===== config.mk =====
export PLATFORM = ihp-sg13g2
export DESIGN_NAME = mini_cpu_sequencer
export DESIGN_NICKNAME = d
export VERILOG_FILES = /design/src/rtl/mini_cpu_sequencer.sv
export SDC_FILE = /design/constraint.sdc
export NUM_CORES = 1
export LEC_CHECK = 0
export BUFFER_PORTS_ARGS = -buffer_cell sg13g2_buf_2
export CAP_MARGIN = 20
export CORE_UTILIZATION = 59
export CTS_CLUSTER_SIZE = 8
export DETAILED_ROUTE_END_ITERATION = 6
export PLACE_DENSITY = 0.95
export SYNTH_ARGS = -nofsm -noshare
export SYNTH_HDL_FRONTEND = slang
export SYNTH_SLANG_ARGS = --single-unit

===== constraint.sdc =====
create_clock -name clk -period 1.6 [get_ports clk]
set_input_delay 0.16 -clock clk [delete_from_list [all_inputs] [get_ports clk]]
set_output_delay 0.16 -clock clk [all_outputs]
set_load 0.1 [all_outputs]

===== src/rtl/mini_cpu_sequencer.sv =====
// Multi-cycle FETCH/DECODE/EXEC sequencer for the 8-bit mini CPU.
// Optional single-step support: define MINI_CPU_SINGLE_STEP_EN.
module mini_cpu_sequencer #(
    parameter int PC_W          = 3,
    parameter int FETCH_TIMEOUT = 15
) (
    input  logic            clk,
    input  logic            rst,
    input  logic            start,
    input  logic            stop,
`ifdef MINI_CPU_SINGLE_STEP_EN
    input  logic            step_mode,
    input  logic            step,
`endif
    output logic            mem_req,
    output logic [PC_W-1:0] mem_addr,
    input  logic            mem_ack,
    input  logic [7:0]      mem_rdata,
    output logic [PC_W-1:0] pc,
    output logic [7:0]      ir,
    output logic            acc_we,
    output logic [1:0]      alu_op,
    output logic [5:0]      imm,
    output logic            busy,
    output logic            halted,
    output logic            error
);

    typedef enum logic [2:0] {
        S_IDLE,
        S_FETCH,
        S_DECODE,
        S_EXEC,
        S_HALT,
        S_ERROR,
        S_PAUSE
    } state_t;

    localparam logic [7:0] TMO_LAST = 8'(FETCH_TIMEOUT - 1);

    state_t          state;
    logic [7:0]      tmo_cnt;
    logic            stop_q;
    logic            is_jmp;
    logic [PC_W-1:0] jmp_tgt;
    logic            self_jmp;

    // JMP target keeps only the low PC_W bits of imm (PC_W must not exceed 6)
    assign is_jmp   = (alu_op == 2'b11);
    assign jmp_tgt  = imm[PC_W-1:0];
    assign self_jmp = is_jmp && (jmp_tgt == pc);
    assign mem_addr = pc;

    // Sequencer FSM with all outputs registered
    always_ff @(posedge clk or posedge rst) begin
        if (rst) begin
            state   <= S_IDLE;
            pc      <= '0;
            ir      <= '0;
            alu_op  <= '0;
            imm     <= '0;
            mem_req <= 1'b0;
            acc_we  <= 1'b0;
            busy    <= 1'b0;
            halted  <= 1'b0;
            error   <= 1'b0;
            tmo_cnt <= '0;
            stop_q  <= 1'b0;
        end else begin
            case (state)
                S_IDLE, S_HALT, S_ERROR: begin
                    if (start) begin
                        state   <= S_FETCH;
                        pc      <= '0;
                        tmo_cnt <= '0;
                        stop_q  <= 1'b0;
                        halted  <= 1'b0;
                        error   <= 1'b0;
                        mem_req <= 1'b1;
                        busy    <= 1'b1;
                    end
                end
                S_FETCH: begin
                    if (stop) stop_q <= 1'b1;
                    if (mem_ack) begin
                        ir      <= mem_rdata;
                        mem_req <= 1'b0;
                        state   <= S_DECODE;
                    end else if (tmo_cnt == TMO_LAST) begin
                        mem_req <= 1'b0;
                        busy    <= 1'b0;
                        error   <= 1'b1;
                        state   <= S_ERROR;
                    end else begin
                        tmo_cnt <= tmo_cnt + 8'd1;
                    end
                end
                S_DECODE: begin
                    if (stop) stop_q <= 1'b1;
                    alu_op <= ir[7:6];
                    imm    <= ir[5:0];
                    acc_we <= (ir[7:6] != 2'b11);
                    state  <= S_EXEC;
                end
                S_EXEC: begin
                    acc_we <= 1'b0;
                    if (!is_jmp) begin
                        pc <= pc + PC_W'(1);
                    end else if (!self_jmp) begin
                        pc <= jmp_tgt;
                    end
                    if (self_jmp) begin
                        halted <= 1'b1;
                        busy   <= 1'b0;
                        state  <= S_HALT;
                    end else if (stop_q || stop) begin
                        busy  <= 1'b0;
                        state <= S_IDLE;
`ifdef MINI_CPU_SINGLE_STEP_EN
                    end else if (step_mode) begin
                        state <= S_PAUSE;
`endif
                    end else begin
                        tmo_cnt <= '0;
                        stop_q  <= 1'b0;
                        mem_req <= 1'b1;
                        state   <= S_FETCH;
                    end
                end
`ifdef MINI_CPU_SINGLE_STEP_EN
                S_PAUSE: begin
                    if (stop) begin
                        busy  <= 1'b0;
                        state <= S_IDLE;
                    end else if (step) begin
                        tmo_cnt <= '0;
                        stop_q  <= 1'b0;
                        mem_req <= 1'b1;
                        state   <= S_FETCH;
                    end
                end
`endif
                default: begin
                    mem_req <= 1'b0;
                    acc_we  <= 1'b0;
                    busy    <= 1'b0;
                    state   <= S_IDLE;
                end
            endcase
        end
    end

endmodule


==> flow_summary.toml, run 1 <==
[synth]
synth_top_area_cell = "dfrbpq_1"
synth-seq-area-share = 0.535
synth.top_cell.area_share = 0.535
avgSynthCellArea_um2 = 17.4
netlist_top_cells_count = "36 x dfrbpq_1, 20 x a21oi_1, 18 x nor2_1, 18 x o21ai_1, 15 x mux2_1"
yosys_most_used_dff = "dfrbpq_1"
synth.most_common_cell = "dfrbpq_1"
synth_area_um2 = 3300
ys_warn_count = 1
ys_top_cells_by_area = "dfrbpq_1 53%, mux2_1 8.3%, a21oi_1 5.5%"
syn-num-nets = 203
synth_cells = 190
ys_seq_elements = 36
synth.distinct_cells = 30

[cts]
clock_latency_ns = 0.22
cts_tree = "done"
cts-root-buf = "buf_4"
clock_path_buffers = 2
cts_buffers = 9
tritoncts_num_sinks = 36
post_cts_resized = 0
cts.clk_slew.worst_paths_ns = 0.04
h-tree-depth = 3
cts_hold_buf = 0
cts_setup_buffers = 0

[floorplanning]
design.die.area_um2 = 12000
die_h_um = 110
core_area_um2 = 5340
rows = 19
die_w_um = 110
tapCellCount = 0
io_pins = 40
initial_utilization = 0.617

[finish]
nNetsFinal = 258
n_antenna_cell = 0
seqCellArea_um2 = 1760
area_growth_pct = 16.2
stdcell_count = 247
drive_gt1_frac = 0.219
fill_cells = 249
multi_input_area_um2 = 1410

[routing]
vias = 1548
dr.pass1.iters = 4
wl_per_cell_um = 25.3
wl_metal2_um = 3460
wl_metal3_um = 2580
vias_per_cell = 6.27
metal4WireLength_um = 201
ant_nets = 0
drc_errors = 0
finalWirelength_um = 6250
drtIter0Drc = 81

[setup_path]
path_delay_family = "compound AO/OA/AOI/OAI gates"
cp-start-kind = "flop"
slowest_stage = "a22oi_1"
max_stage_delay_ns = 0.28
crit_required_ns = 1.69
rr_worst_depth = 5
end_kind = "flop"
r2r_start = "mem_addr[0]"
crit_arrival_ns = 1.30
timing.rr.end = "tmo_cnt[3]"
path_cells = "xnor2_1, nand4_1, a22oi_1, nor2b_2, o21ai_1"
regToRegSetupSlack_ns = 0.39
path_buf_inv = 0
crit_fanout = 8
worstSetupPathType = "flop to flop"

[run]
maxCapViolCount = 0

[pwr]
p_int_uw = 2410
peakVddDrop_mv = 5.40
pwr-share-clk = 0.098
power_density_nw_per_um2 = 1120
sw_frac_of_total = 0.440
p_total_uw = 4300
leakagePower_uw = 0.116
p_sw_uw = 1890
seqPwrFrac = 0.442
comb_power_share = 0.460

[sta]
clock.fmax_mhz = 828
tightest_slew_ns = 0.288
skew_ns = 0.00841
hold_viol_final = 0
fanout_violations = 0
worst_slack_ns = 0.392
post-route-min-period_ns = 1.21
slew_headroom = 0.885
fin_crit_sh = 0.755
finalSetupViolCount = 0
tns_ns = 0
whs_ns = 0.126
maxSlewViolCount = 0
rsz0062_at_grt = "false"

[global_routing]
grt_pass1_wl_um = 10200
gr-total-overflow = 0
grt_pass1_vias = 1571
antenna_found_initial = 0
grt_usage = 0.0757
grt_max_degree = 9

[place]
dp_slack_ns = 0.419
io_buffers = 39
dp_hpwl_um = 4950
place.gp.congestion = 0.507
dp_cells = 234

[outcome]
status = "finished clean"

[worst_hold_path]
hold_end = "ir[2]"
hold_class = "input port to flop"
whs_path_depth = 2
hp-start = "mem_rdata[2]"
worst max path at each step:
stage / from / to / slack, ns / cells past startpoint
floorplan: mem_addr[0] / tmo_cnt[0] / 0.15 / 5
global placement: state[2] / tmo_cnt[4] / 0.45 / 5
detailed placement: state[0] / ir[5] / 0.42 / 4
CTS: mem_addr[0] / busy / 0.41 / 6
global route: mem_addr[0] / busy / 0.29 / 6
finish: mem_addr[0] / tmo_cnt[3] / 0.39 / 5
logic make-up (layout without fill, tap and decap cells):
group,after synthesis,count (layout),share of synthesized area
flip-flops,36,36,0.535
multiplexers,15,15,0.0826
XOR/XNOR,4,4,0.0176
AND/OR/NAND/NOR,66,66,0.182
buffers and inverters,20,77,0.0385
AO/OA/AOI/OAI,49,49,0.145
per-stage QoR:
| stage | cell area [µm²] | util |
|---|---|---|
| final | 3830 | 0.717 |
| after detailed placement | 3680 | 0.689 |
| after global routing | 3830 | 0.717 |
| after floorplan | 3300 | - |
| after global placement | 3680 | 0.689 |
| after CTS | 3830 | 0.717 |
power by group through the flow:
stage                     clock network [µW]  registers [µW]  logic [µW]
after floorplan                            0            2740         727
after global placement                     0            1890        1940
after detailed placement                   0            1920        1980
after CTS                                426            1900        1980
after global routing                     467            1950        2090
final                                    420            1900        1980
placed cells by master, fill, tap and decap left out, types with 2 or more instances in the layout:
cell type,instances
a21oi_1,20
nor2b_2,2
dfrbpq_1,36
buf_4,9
nor4_1,2
nor3_1,5
inv_1,18
nand2_1,14
and4_1,4
a21o_1,3
nand3_1,3
and2_1,4
nor2b_1,3
and3_1,2
nor2_1,18
o21ai_1,18
xnor2_1,3
mux2_1,15
buf_1,11
buf_2,39
nand2b_1,2
a221oi_1,2
a22oi_1,6
per-layer routing:
metal   global-route usage  share of wire
Metal3               0.111           0.41
Metal2               0.204           0.55
Metal4                   0          0.032
Metal5                   0        0.00048
sequential cells by signal, indices dropped and copies added, names as in the netlist:
name      flops
state         3
busy          1
alu_op        2
imm           6
tmo_cnt       8
acc_we        1
ir            8
mem_req       1
stop_q        1
halted        1
error         1
mem_addr      3
cell type report:
cell class / count / share of cell area
multi-input cells: 134 / 0.367
flip-flops and latches: 36 / 0.460
clock inverters: 4 / 0.00568
inverters: 14 / 0.0199
clock buffers: 9 / 0.0341
repair buffers: 50 / 0.113
Power figures use the tool's default switching activity.
==> inputs of run 2 (changes only) <==
--- a/config.mk
+++ b/config.mk
@@ -7,10 +7,11 @@
 export LEC_CHECK = 0
 export BUFFER_PORTS_ARGS = -buffer_cell sg13g2_buf_2
 export CAP_MARGIN = 20
-export CORE_UTILIZATION = 59
+export CORE_ASPECT_RATIO = 0.6
+export CORE_UTILIZATION = 49
 export CTS_CLUSTER_SIZE = 8
 export DETAILED_ROUTE_END_ITERATION = 6
-export PLACE_DENSITY = 0.95
+export PLACE_DENSITY = 0.86
 export SYNTH_ARGS = -nofsm -noshare
 export SYNTH_HDL_FRONTEND = slang
 export SYNTH_SLANG_ARGS = --single-unit
==> constraint.sdc (replaced) <==
create_clock -name clk -period 1 [get_ports clk]
set_input_delay 0.1 -clock clk [delete_from_list [all_inputs] [get_ports clk]]
set_output_delay 0.1 -clock clk [all_outputs]
set_load 0.1 [all_outputs]
==> run 2 against run 1 <==
The run now ends with negative setup slack unresolved. Final area is 16% higher. Sequential share of layout area shrank 5.9 points. Maximum frequency grew 14%. Cell count grew 22%. Core utilization fell by 2.1 points. Register-to-register slack lost 0.45 ns. Highest routed layer unchanged.
==> flow_summary.toml, run 2 (synthesis results as in run 1) <==
[pwr]
p_total_uw = 7580
seqPwrFrac = 0.394
p_sw_uw = 3300
peakVddDrop_mv = 14.3
p_int_uw = 4280
comb_power_share = 0.511
leakagePower_uw = 0.151
pwr-share-clk = 0.095
sw_frac_of_total = 0.435
power_density_nw_per_um2 = 1710

[sta]
finalSetupViolCount = 12
rsz0062_at_grt = "true"
hold_viol_final = 0
post-route-min-period_ns = 1.06
fin_crit_sh = 1.06
skew_ns = 0.0133
worst_slack_ns = -0.0564
tightest_slew_ns = 0.229
fanout_violations = 0
maxSlewViolCount = 0
clock.fmax_mhz = 947
slew_headroom = 0.909

[place]
place.gp.congestion = 0.514
dp_hpwl_um = 5710
io_buffers = 39

[routing]
vias = 1838
drc_errors = 0
wl_per_cell_um = 25.7
ant_nets = 0
finalWirelength_um = 7750
drtIter0Drc = 157
vias_per_cell = 6.11
dr.pass1.iters = 4

[global_routing]
grt_pass1_vias = 1927
grt_max_degree = 9
antenna_found_initial = 0
grt_usage = 0.0780
grt_pass1_wl_um = 12000
gr-total-overflow = 0

[finish]
area_growth_pct = 34.9
mostFrequentLayoutCells = "50 x buf_1, 47 x buf_2, 24 x dfrbpq_1"
top_regs = "ir (8), tmo_cnt (8), imm (6)"
final_common_cell = "buf_1"
final_util = 0.696
n_antenna_cell = 0
fill_cells = 302
seqCellArea_um2 = 1790
multi_input_area_um2 = 1520
nNetsFinal = 309
drive_gt1_frac = 0.349

[floorplanning]
die_w_um = 141
rows = 16
design.die.area_um2 = 13900
io_pins = 40
die_h_um = 98.5
core_area_um2 = 6390
tapCellCount = 0
initial_utilization = 0.516

[worst_hold_path]
hold_class = "input port to flop"

[cts]
h-tree-depth = 3
tritoncts_num_sinks = 36
cts-root-buf = "buf_4"
cts_tree = "done"
cts_hold_buf = 0
cts.clk_slew.worst_paths_ns = 0.04
clock_path_buffers = 2
cts_buffers = 9
clock_latency_ns = 0.23

[setup_path]
cp-start-kind = "flop"
crit_fanout = 3
slowest_stage = "dfrbpq_2"
crit_required_ns = 1.11
max_stage_delay_ns = 0.20
end_kind = "flop"
crit_arrival_ns = 1.16
worstSetupPathType = "flop to flop"
path_cells = "xnor2_1, nand4_1, buf_2, buf_1, and2_2, a21oi_2, a21o_1"

[run]
maxCapViolCount = 0

[outcome]
status = "finished with violations"
violations = "negative setup slack"
-- run 2: cell count changes in the layout (fill, tap and decap cells not counted), moves of 3 or more --
cell	change
dfrbpq_2	+12
nand2_1	-3
buf_4	+5
a21oi_2	+9
a21oi_1	-9
buf_2	+8
dfrbpq_1	-12
nor2_1	-5
nand2_2	+3
buf_1	+39
nor2_2	+5
-- run 2: worst max-delay path: cells and delay by family, from the launching register on --
family                 cells  cell delay (ns)
XOR/XNOR                   1             0.11
flip-flops                 1             0.20
AND/OR/NAND/NOR            2             0.26
buffers and inverters      2             0.22
AO/OA/AOI/OAI              2             0.16
-- run 2: cell type report --
type,instances,share of cell area
Multi-Input combinational cell,134,0.341
Clock inverter,4,0.00490
Inverter,14,0.0188
Clock buffer,12,0.0343
Timing Repair Buffer,101,0.200
Sequential cell,36,0.401
-- run 2: per-stage QoR --
stage	setup TNS (ns)	instances	hold slack (ns)	instance area [µm²]	setup WS [ns]
2_1_floorplan	-2.50	190	0.221	3310	-0.229
5_1_grt	-1.54	301	0.0369	4450	-0.136
3_5_place_dp	-0.365	274	0.289	4020	-0.0569
4_1_cts	-0.114	295	0.0503	4280	-0.0403
6_report	-0.342	301	0.0606	4450	-0.0564
3_3_place_gp	-0.0125	274	0.284	4020	-0.0125
-- run 2: layer usage --
| metal | share of wire | routed length (µm) | vias up | track usage |
|---|---|---|---|---|
| Metal5 | 0.020 | 157 | - | 0.00441 |
| Metal4 | 0.040 | 313 | 14 | 0.000694 |
| Metal3 | 0.46 | 3600 | 75 | 0.133 |
| Metal2 | 0.48 | 3680 | 843 | 0.180 |
| Metal1 | - | - | 906 | - |
-- run 2: power groups by stage --
stage | sequential (µW) | clock, µW | combinational [µW]
after floorplan | 4410 | 0 | 1160
after global placement | 2970 | 0 | 3510
after detailed placement | 2990 | 0 | 3560
after CTS | 2970 | 736 | 3660
after global routing | 3030 | 793 | 4100
final | 2990 | 723 | 3880
-- run 2: worst paths after layout --
path	cells after the start	start	endpoint	slack, ns
min reg2reg	2	ir[1]	imm[1]	0.31
max	7	mem_addr[2]	mem_addr[1]	-0.06
min in group asynchronous	2	rst	ir[5]	0.11
min	2	mem_rdata[6]	ir[6]	0.06
max in group asynchronous	4	rst	stop_q	0.52
max reg2reg	7	mem_addr[2]	mem_addr[1]	-0.06
-- run 2: what timing repair did --
item	4_1_cts	5_1_grt
pin swaps	2	13
gates resized for setup	8	30
endpoints found under the setup margin	24	36
setup buffers	5	8
==> inputs of run 3 (changes only) <==
--- a/config.mk
+++ b/config.mk
@@ -7,11 +7,10 @@
 export LEC_CHECK = 0
 export BUFFER_PORTS_ARGS = -buffer_cell sg13g2_buf_2
 export CAP_MARGIN = 20
-export CORE_ASPECT_RATIO = 0.6
-export CORE_UTILIZATION = 49
+export CORE_UTILIZATION = 59
 export CTS_CLUSTER_SIZE = 8
 export DETAILED_ROUTE_END_ITERATION = 6
-export PLACE_DENSITY = 0.86
+export PLACE_DENSITY = 0.95
 export SYNTH_ARGS = -nofsm -noshare
 export SYNTH_HDL_FRONTEND = slang
 export SYNTH_SLANG_ARGS = --single-unit
==> constraint.sdc (replaced) <==
create_clock -name clk -period 1.3 [get_ports clk]
set_input_delay 0.13 -clock clk [delete_from_list [all_inputs] [get_ports clk]]
set_output_delay 0.13 -clock clk [all_outputs]
set_load 0.1 [all_outputs]
==> run 3 against run 2 <==
The flow now finishes without violations. Clock-buffer cell count stayed put. Core utilization grew 3.0 points. Register-to-register slack better by 0.15 ns. Routed wire length fell by 14%. Critical path depth decreased by 2. Via count shrank 13%. Hold slack better by 0.040 ns. Combinational power shrank 37%. First-iteration DRC count decreased by 9.6%. Largest cell class unchanged.
==> flow_summary.toml, run 3 (synthesis results as in run 1) <==
[global_routing]
gr-total-overflow = 0
antenna_found_initial = 0
use_metal4 = 0.00280
grt_pass1_vias = 1601
grt_pass1_wl_um = 10500
grt_max_degree = 9
grt_util_metal3 = 0.107
busiest_layer = "Metal2"
grt_usage = 0.0787
grtUsagemetal2 = 0.221

[finish]
final_area_um2 = 3880
n_antenna_cell = 0
top_regs = "ir (8), tmo_cnt (8), imm (6)"
drive_gt1_frac = 0.246
area_growth_pct = 17.8
final_util = 0.727
nNetsFinal = 260
mostFrequentLayoutCells = "39 x buf_2, 28 x dfrbpq_1, 20 x a21oi_1"
final_common_cell = "buf_2"

[outcome]
status = "finished clean"

[sta]
fin_crit_sh = 0.925
rsz0062_at_grt = "false"
hold_viol_final = 0
worst_slack_ns = 0.0976
slew_headroom = 0.897
skew_ns = 0.00460
tightest_slew_ns = 0.258
clock.fmax_mhz = 832
maxSlewViolCount = 0
whs_ns = 0.100
tns_ns = 0
post-route-min-period_ns = 1.20
finalSetupViolCount = 0
fanout_violations = 0

[cts]
h-tree-depth = 3
cts.clk_slew.worst_paths_ns = 0.04
post_cts_resized = 0
clock_path_buffers = 2
clock_latency_ns = 0.22
tritoncts_num_sinks = 36
cts_tree = "done"
cts_buffers = 9
cts_setup_buffers = 0
cts-root-buf = "buf_4"
cts_hold_buf = 0

[place]
dpl_cell_area_um2 = 3710
io_buffers = 39
dp_slack_ns = 0.141
place.gp.congestion = 0.526
dp_hpwl_um = 5000

[setup_path]
worstSetupPathType = "flop to flop"
crit_fanout = 6
end_kind = "flop"
crit_required_ns = 1.37
cp-start-kind = "flop"
crit_arrival_ns = 1.28

[pwr]
peakVddDrop_mv = 9.00
leakagePower_uw = 0.113
power_density_nw_per_um2 = 1390

[floorplanning]
rows = 19
design.die.area_um2 = 12000
core_area_um2 = 5340
io_pins = 40
tapCellCount = 0
die_w_um = 110
initial_utilization = 0.617
die_h_um = 110

[routing]
drc_errors = 0
drtIter0Drc = 142
vias_per_cell = 6.38
ant_nets = 0
wl_per_cell_um = 26.3
finalWirelength_um = 6640
dr.pass1.iters = 4
vias = 1607

[run]
maxCapViolCount = 0

[worst_hold_path]
hold_class = "input port to flop"
[run 3: cell type report]
type / instances / area [µm²]
Sequential cell: 36 / 1780
Fill cell: 247 / 1460
Multi-Input combinational cell: 134 / 1410
Timing Repair Buffer: 52 / 448
Clock buffer: 12 / 152
Inverter: 14 / 76.2
Clock inverter: 4 / 21.8
[run 3: worst paths after layout]
path	startpoint	to	slack, ns	cells after the start
max in group asynchronous	rst	imm[2]	0.67	4
hold / removal	mem_rdata[6]	ir[6]	0.10	2
min in group asynchronous	rst	tmo_cnt[1]	0.25	2
setup / recovery	tmo_cnt[5]	mem_req	0.1	5
hold reg to reg	halted	halted	0.31	2
setup reg to reg	tmo_cnt[5]	mem_req	0.1	5
[run 3: per-stage QoR]
stage          cells  power (µW)
6_report         252        5390
4_1_cts          252        5390
3_5_place_dp     236        4830
2_1_floorplan    190        4280
3_3_place_gp     236        4750
5_1_grt          252        5620
[run 3: critical path, stage by stage (launching register included)]
cell and delay [ns]:
dfrbpq_1 0.22, nor4_1 0.16, and4_1 0.26, nor3_2 0.10, or2_1 0.15, a221oi_1 0.17
[run 3: per-layer routing]
metal	wire, µm	up-vias
Metal2	3630	740
Metal1	-	810
Metal5	11	-
Metal3	2720	55
Metal4	281	2
[run 3: power by group]
group	internal, µW	total [µW]	switching, µW
clock	289	555	267
combinational	632	2450	1820
sequential	2100	2380	287
